--- src/rtl/imm_encoder.sv ---
// imm_encoder: packs a 32-bit immediate into the immediate fields of a RISC-V
// instruction word (inverse of the decoder's immediate generator), flags range,
// alignment and type errors, and presents the result through a 2-stage
// valid/ready pipeline with saturating handshake statistics.
//
// Ports:
//   clk        - clock, all state on posedge
//   rst_n      - synchronous active-low reset
//   in_valid   - request valid;       in_ready - request accepted when both high
//   ImmSel     - I=001 B=010 J=011 S=100 U=101, others invalid
//   imm        - immediate value (byte offset for B/J)
//   base_inst  - instruction template; its immediate bits are replaced
//   out_valid  - result valid;        out_ready - downstream accepts when both high
//   inst_out   - encoded instruction
//   err_out    - {err_type, err_align, err_range}
//   enc_count  - saturating count of output handshakes
//   err_count  - saturating count of output handshakes with err_out != 0
module imm_encoder #(
  parameter int unsigned CNT_W = 16
) (
  input  logic             clk,
  input  logic             rst_n,
  input  logic             in_valid,
  output logic             in_ready,
  input  logic [2:0]       ImmSel,
  input  logic [31:0]      imm,
  input  logic [31:0]      base_inst,
  output logic             out_valid,
  input  logic             out_ready,
  output logic [31:0]      inst_out,
  output logic [2:0]       err_out,
  output logic [CNT_W-1:0] enc_count,
  output logic [CNT_W-1:0] err_count
);

  localparam logic [2:0] SelI = 3'b001;
  localparam logic [2:0] SelB = 3'b010;
  localparam logic [2:0] SelJ = 3'b011;
  localparam logic [2:0] SelS = 3'b100;
  localparam logic [2:0] SelU = 3'b101;

  // Combinational encoder
  logic [31:0] enc_inst;
  logic        enc_type, enc_align, enc_range;

  always_comb begin
    enc_inst  = base_inst;
    enc_type  = 1'b0;
    enc_align = 1'b0;
    enc_range = 1'b0;
    case (ImmSel)
      SelI: begin
        enc_inst  = {imm[11:0], base_inst[19:0]};
        // Sign-extension check: all upper bits must match the field's sign bit.
        enc_range = !((&imm[31:11]) || !(|imm[31:11]));
      end
      SelS: begin
        enc_inst  = {imm[11:5], base_inst[24:12], imm[4:0], base_inst[6:0]};
        enc_range = !((&imm[31:11]) || !(|imm[31:11]));
      end
      SelB: begin
        enc_inst  = {imm[12], imm[10:5], base_inst[24:12], imm[4:1], imm[11], base_inst[6:0]};
        enc_range = !((&imm[31:12]) || !(|imm[31:12]));
        enc_align = imm[0];
      end
      SelJ: begin
        enc_inst  = {imm[20], imm[10:1], imm[11], imm[19:12], base_inst[11:0]};
        enc_range = !((&imm[31:20]) || !(|imm[31:20]));
        enc_align = imm[0];
      end
      SelU: begin
        enc_inst  = {imm[31:12], base_inst[11:0]};
        enc_range = |imm[11:0];
      end
      default: begin
        enc_inst = base_inst;
        enc_type = 1'b1;
      end
    endcase
  end

  // Pipeline
  logic              s1_valid_q, s1_valid_d;
  logic [31:0]       s1_inst_q, s1_inst_d;
  logic [2:0]        s1_err_q, s1_err_d;
  logic              s2_valid_q, s2_valid_d;
  logic [31:0]       s2_inst_q, s2_inst_d;
  logic [2:0]        s2_err_q, s2_err_d;
  logic [CNT_W-1:0]  enc_count_q, enc_count_d;
  logic [CNT_W-1:0]  err_count_q, err_count_d;
  logic              adv1, adv2, out_hs;

  assign adv2     = !s2_valid_q || out_ready;
  assign adv1     = !s1_valid_q || adv2;
  assign in_ready = adv1;
  assign out_hs   = s2_valid_q && out_ready;

  always_comb begin
    s1_valid_d  = s1_valid_q;
    s1_inst_d   = s1_inst_q;
    s1_err_d    = s1_err_q;
    s2_valid_d  = s2_valid_q;
    s2_inst_d   = s2_inst_q;
    s2_err_d    = s2_err_q;
    enc_count_d = enc_count_q;
    err_count_d = err_count_q;

    if (adv1) begin
      s1_valid_d = in_valid;
      if (in_valid) begin
        s1_inst_d = enc_inst;
        s1_err_d  = {enc_type, enc_align, enc_range};
      end
    end

    // Output data only changes when a new result moves in, so it stays stable under stall.
    if (adv2) begin
      s2_valid_d = s1_valid_q;
      if (s1_valid_q) begin
        s2_inst_d = s1_inst_q;
        s2_err_d  = s1_err_q;
      end
    end

    if (out_hs) begin
      if (enc_count_q != '1) enc_count_d = enc_count_q + CNT_W'(1);
      if ((s2_err_q != 3'b000) && (err_count_q != '1)) err_count_d = err_count_q + CNT_W'(1);
    end
  end

  always_ff @(posedge clk) begin
    if (!rst_n) begin
      s1_valid_q  <= 1'b0;
      s1_inst_q   <= '0;
      s1_err_q    <= '0;
      s2_valid_q  <= 1'b0;
      s2_inst_q   <= '0;
      s2_err_q    <= '0;
      enc_count_q <= '0;
      err_count_q <= '0;
    end else begin
      s1_valid_q  <= s1_valid_d;
      s1_inst_q   <= s1_inst_d;
      s1_err_q    <= s1_err_d;
      s2_valid_q  <= s2_valid_d;
      s2_inst_q   <= s2_inst_d;
      s2_err_q    <= s2_err_d;
      enc_count_q <= enc_count_d;
      err_count_q <= err_count_d;
    end
  end

  assign out_valid = s2_valid_q;
  assign inst_out  = s2_inst_q;
  assign err_out   = s2_err_q;
  assign enc_count = enc_count_q;
  assign err_count = err_count_q;

endmodule
--- config.mk ---
export PLATFORM = asap7
export DESIGN_NAME = imm_encoder
export DESIGN_NICKNAME = d
export VERILOG_FILES = /design/src/rtl/imm_encoder.sv
export SDC_FILE = /design/constraint.sdc
export NUM_CORES = 1
export LEC_CHECK = 0
export ABC_AREA = 1
export BUFFER_PORTS_ARGS = -buffer_cell BUFx2_ASAP7_75t_R
export CAP_MARGIN = 10
export CORE_ASPECT_RATIO = 0.5
export CORE_MARGIN = 1
export CORE_UTILIZATION = 30
export CORNER = BC
export CTS_CLUSTER_DIAMETER = 15
export CTS_CLUSTER_SIZE = 28
export DETAILED_ROUTE_END_ITERATION = 8
export GPL_ROUTABILITY_DRIVEN = 0
export HOLD_SLACK_MARGIN = 6.0
export PLACE_DENSITY = 0.48
export SLEW_MARGIN = 20
export SYNTH_ARGS = -nofsm -noshare
export SYNTH_HDL_FRONTEND = slang
export SYNTH_SLANG_ARGS = --single-unit
--- constraint.sdc ---
# times in ps, capacitances in fF
create_clock -name clk -period 300 [get_ports clk]
set_clock_uncertainty 15 [all_clocks]
set_input_delay 75 -clock clk [delete_from_list [all_inputs] [get_ports clk]]
set_output_delay 75 -clock clk [all_outputs]
set_load 10 [all_outputs]
==> results of run 1 <==
-- final cells by class --
| cell class | instances | area, um2 | share of cell area |
|---|---|---|---|
| sequential | 104 | 30.3 | 0.309 |
| multi-input combinational | 417 | 44.3 | 0.451 |
| timing repair buffer | 154 | 11.7 | 0.119 |
| inverter | 143 | 6.36 | 0.0647 |
| clock buffer | 11 | 2.04 | 0.0208 |
| clock inverter | 5 | 0.962 | 0.00979 |
| tap | 86 | 2.51 | 0.0255 |
-- final timing paths --
kind / startpoint / end / depth (start not counted)
worst max-delay path: enc_count[15]$_SDFFE_PN0P_ / enc_count[15] / 2
worst max register to register: enc_count[0]$_SDFFE_PN0P_ / enc_count[9]$_SDFFE_PN0P_ / 8
worst min register to register: s1_valid_q$_SDFFE_PN0P_ / out_valid$_SDFFE_PN0P_ / 1
worst min-delay path: s1_valid_q$_SDFFE_PN0P_ / out_valid$_SDFFE_PN0P_ / 1
-- state kept, by name, indices dropped and copies added, names as in the netlist --
signal      cells
s1_inst_q      32
inst_out       32
out_valid       1
s1_err_q        3
err_out         3
enc_count      16
s1_valid_q      1
err_count      16
-- power by group through the flow --
| stage | clock network (W) | registers, W | logic, W |
|---|---|---|---|
| after global placement | 0 | 0.000591 | 0.000254 |
| after floorplan | 0 | 0.000589 | 0.000191 |
| after global routing | 0.000427 | 0.000574 | 0.000266 |
| final | 0.000404 | 0.000573 | 0.000254 |
| after detailed placement | 0 | 0.000591 | 0.000255 |
| after CTS | 0.000412 | 0.000574 | 0.000255 |
-- Yosys cell counts, types with 4 or more instances --
library cell  count
AND2x2            9
AND3x1           22
AND4x1            4
AO21x1           19
AO221x1           5
AOI21x1          31
AOI221x1         13
AOI22x1           6
BUFx2            26
BUFx3             5
DFFHQNx1        104
INVx1           139
NAND2x1         105
NAND3x1           7
NOR2x1           63
NOR2x2            4
OA211x2          36
OA21x2           42
OAI21x1          28
OR4x1             4
XOR2x2            6
-- routing by layer --
metal  wire length [um]  global-route usage  vias to the layer above
M4                  126              0.0238                      106
M1                    -                   -                     2493
M3                  837               0.119                      272
M6                    0                   0                        0
M5                   79              0.0209                        0
M2                  863               0.163                     3263
M7                    0                   0                        -
-- through the flow --
stage / cell area (um2) / util / setup WS (ps) / std cells
after floorplan: 83.3 / - / 39.3 / 695
after global routing: 98.3 / 0.360 / 42.5 / 920
after global placement: 95.3 / 0.349 / 42.7 / 904
after CTS: 98.3 / 0.360 / 47.1 / 920
final: 98.3 / 0.360 / 50.0 / 920
after detailed placement: 95.3 / 0.349 / 38.7 / 904
-- worst register-to-register path: stages, from the launching register on --
cell and delay [ps]:
DFFHQNx1 52, NOR2x2 18, NAND2x2 18, NOR2x2 19, NAND3x2 24, NOR2x2 15, AOI21x1 38, NAND2x1 14
AOI21x1 11
-- cell families after synthesis --
kind of cell,count (synthesis),share of synthesized area
xor+xnor,6,0.0115
flops,104,0.364
buf+inv,174,0.104
compound gates,183,0.262
simple gates,228,0.258
==> flow_summary.ini, run 1 <==
[sta]
rsz0062_at_grt = no
fin_crit_sh = 0.833
slew_violations = 0
hold_viol = 0
fin_tns_setup_ps = 0
whs_ps = 23.6
finalSetupViolations = 0
max_freq_mhz = 4000
tightest_slew_ps = 173
fin_crit_ps = 250
relSlewSlack = 0.460

[yosys]
synth_top_area_share = 0.364
netlist_top_cells_area = DFFHQNx1 36%, NAND2x1 11%, INVx1 7.3%
yosysTopAreaCell = DFFHQNx1
yosysWarningCount = 1
synth_area_um2 = 83.3
ys_types = 29
syn-num-nets = 766
syn_inst = 695
ys_seq_area_frac = 0.364
syn_avg_cell_area_um2 = 0.120
synth_top_flop_cell = DFFHQNx1
async_reset_ff_frac = 0
ys_seq_elements = 104

[finish]
layout_common_cells = 139 x INVx1, 139 x BUFx2, 105 x NAND2x1
fillers = 1392
final_layout_size_suffix_gt1_frac = 0.336
antenna_cells = 0
nNetsFinal = 900
syn_to_final_growth_pct = 17.9

[critical_path]
worstPathRequired_ps = 210
path_cells = INVx1, BUFx2
r2r_setup_slack_ps = 64
critical_path_class = flop to output port
critPathTopFamily = buffers and inverters
critPathCaptureType = output port
crit_path_start_kind = flop
cp_slowest_stage_delay_ps = 55
path_max_fanout = 5
slowest_stage = DFFHQNx1
arrival_ps = 160
path_buf_inv = 2

[power_and_ir_drop]
seqPwrFrac = 0.466
fin_total_pwr_w = 0.00123
p_switching_w = 0.000380
switching_share = 0.309
pwr-share-clk = 0.328
combPwrFrac = 0.206
p_leak_nw = 56.6
vdd_drop_max_v = 0.00490
p_per_area_nw_per_um2 = 12500
p_int_w = 0.000850

[clocking]
cts_tree = done
h-tree-depth = 3
clk_latency_ps = 44
ctsHoldBuffers = 0
cts_buffer_depth = 2
cts_root_buffer = BUFx8
cts_resized = 0
clk_pin_slew_ps = 17
cts_setup_buffers = 0
numCtsBuffers = 9
cts.sinks = 104

[grt]
grt_max_degree = 71
grt_pass1_wl_um = 2990
grtUsageTotal = 0.0664
first_global_vias = 5786
grt_overflow = 0

[worst_hold_path]
hp-class = flop to flop

[routing]
vias_per_cell = 6.67
drc = 0
wirelength_um = 1910
drtAntennaViolNets = 0
drt_pass1_iterations = 3
wire_per_inst_um = 2.07
via_count = 6134
dr.first_iter.drc_count = 102

[floorplan]
core_area_um2 = 273
rows = 43
start_util = 0.306
dieWidth_um = 25.6
io_pins = 140
die_h_um = 13.8
die-area_um2 = 352

[run_status]
status = finished clean

[placement]
io_buffers = 139
hpwl_um = 1470

[run]
maxCapViolations = 0
Note: power is estimated with default switching activity, not from simulation.
==> inputs of run 2 (changes only) <==
--- a/config.mk
+++ b/config.mk
@@ -17,7 +17,7 @@
 export DETAILED_ROUTE_END_ITERATION = 8
 export GPL_ROUTABILITY_DRIVEN = 0
 export HOLD_SLACK_MARGIN = 6.0
-export PLACE_DENSITY = 0.48
+export PLACE_DENSITY = 0.49
 export SLEW_MARGIN = 20
 export SYNTH_ARGS = -nofsm -noshare
 export SYNTH_HDL_FRONTEND = slang
==> constraint.sdc (replaced) <==
# times in ps, capacitances in fF
create_clock -name clk -period 210 [get_ports clk]
set_clock_uncertainty 15 [all_clocks]
set_input_delay 52.5 -clock clk [delete_from_list [all_inputs] [get_ports clk]]
set_output_delay 52.5 -clock clk [all_outputs]
set_load 10 [all_outputs]
==> run 2 against run 1 <==
  * Register-to-register slack worse by 54 ps
  * Flip-flop and latch count stayed put
  * Non-clock buffer count is 47 higher
  * Sequential power is 43% higher
  * Critical path depth is 2 higher
  * Final cell count is 5.1% higher
  * First-iteration DRC count is 0.98% higher
==> flow_summary.ini, run 2 (same netlist as run 1, synthesis figures left out) <==
[run_status]
status = finished clean

[routing]
wire_per_inst_um = 1.98
drtAntennaViolNets = 0
wirelength_um = 1910
dr.first_iter.drc_count = 103
vias_per_cell = 6.39
via_count = 6178
drc = 0
drt_pass1_iterations = 4

[placement]
io_buffers = 139
hpwl_um = 1540
dpl_cell_area_um2 = 100

[sta]
slew_violations = 0
relSlewSlack = 0.653
fin_tns_setup_ps = 0
whs_ps = 8.84
max_freq_mhz = 4840
finalSetupViolations = 0
fin_crit_sh = 0.984
fin_crit_ps = 207
hold_viol = 0
rsz0062_at_grt = yes
tightest_slew_ps = 111

[clocking]
ctsHoldBuffers = 0
cts_buffer_depth = 2
cts.sinks = 104
h-tree-depth = 3
clk_pin_slew_ps = 16
cts_tree = done
clk_latency_ps = 44
numCtsBuffers = 9
cts_root_buffer = BUFx8

[critical_path]
cp_slowest_stage_delay_ps = 38
cp.depth = 4
crit_path_start_kind = flop
worstPathRequired_ps = 143
path_max_fanout = 2
path_cells = OR2x2, NOR2x2, INVx3, BUFx6f
path_buf_inv = 2
arrival_ps = 139
critPathCaptureType = output port
critical_path_class = flop to output port
ff2ff_path_depth = 9
critPathTopFamily = flip-flops
slowest_stage = DFFHQNx1

[floorplan]
io_pins = 140
rows = 43
die_h_um = 13.8
dieWidth_um = 25.6
core_area_um2 = 273
die-area_um2 = 352
start_util = 0.306

[grt]
grt_max_degree = 71
use_m3 = 0.125
grt_pass1_wl_um = 3030
grtUsagem4 = 0.0234
grt_busiest_layer = M2
grtUsageTotal = 0.0673
first_global_vias = 5994
use_m2 = 0.160
grt_overflow = 0

[worst_hold_path]
hp-class = input pin to flop
hold_depth = 3

[run]
maxCapViolations = 0

[power_and_ir_drop]
vdd_drop_max_v = 0.00618
p_per_area_nw_per_um2 = 17400
p_leak_nw = 64.2

[finish]
antenna_cells = 0
final_util = 0.380
syn_to_final_growth_pct = 24.5
final_layout_size_suffix_gt1_frac = 0.386
layout_common_cells = 131 x INVx1, 131 x BUFx2, 104 x NAND2x1
nNetsFinal = 947
final_area_um2 = 104
[run 2: cell count changes in the layout (fill, tap and decap cells not counted), moves of 2 or more]
cell    previous run  this run
BUFx3             10        51
INVx2              3         9
BUFx2            139       131
BUFx6f             5        20
AND3x1            22        20
INVx1            139       131
[run 2: repair_timing]
action / in CTS / in global routing
pin swaps: 0 / 2
resized for setup: 9 / 12
endpoints found under the setup margin: 4 / 10
setup buffers: 1 / 1
[run 2: path summary, 6_finish.rpt]
kind                               from  slack [ps]                         end
max              out_valid$_SDFFE_PN0P_           3                    in_ready
min                       base_inst[30]           9  s1_inst_q[30]$_SDFFE_PN0P_
max reg2reg   enc_count[0]$_SDFFE_PN0P_          11   enc_count[7]$_SDFFE_PN0P_
min reg2reg  err_count[13]$_SDFFE_PN0P_          24  err_count[13]$_SDFFE_PN0P_
[run 2: routing by layer]
metal / wire (um) / up-vias
M7: 0 / -
M6: 0 / 0
M5: 81 / 0
M4: 110 / 106
M3: 857 / 238
M2: 865 / 3247
M1: - / 2587
[run 2: stage by stage]
| stage | instances | total power, W | setup WS [ps] |
|---|---|---|---|
| 2_1_floorplan | 695 | 0.00112 | -11.3 |
| 3_3_place_gp | 949 | 0.00123 | -4.91 |
| 3_5_place_dp | 949 | 0.00123 | -6.12 |
| 4_1_cts | 966 | 0.00182 | 0.0820 |
| 5_1_grt | 967 | 0.00186 | -2.72 |
| 6_report | 967 | 0.00181 | 3.31 |
[run 2: final cells by class]
class | instances | area [um2]
clock buffer | 13 | 2.43
clock inverter | 3 | 0.554
fill | 1410 | 169
inverter | 143 | 6.50
multi-input combinational | 417 | 44.6
sequential | 104 | 30.3
tap | 86 | 2.51
timing repair buffer | 201 | 16.9
[run 2: report_power, final]
| part | switching (W) | internal, W | total, W | leakage, nW |
|---|---|---|---|---|
| combinational | 0.000227 | 0.000158 | 0.000385 | 44.8 |
| clock | 0.000282 | 0.000320 | 0.000602 | 2.46 |
| sequential | 0.0000246 | 0.000795 | 0.000819 | 16.9 |
[run 2: worst register-to-register path, stage delays in order (launching register included)]
cell and delay, ps:
DFFHQNx2 47, NOR2x2 14, NAND2x2 18, NOR2x2 15, NAND3x2 18, NOR2x2 12
AOI21x1 16, BUFx6f 17, NAND2x1 8, AOI21x1 9
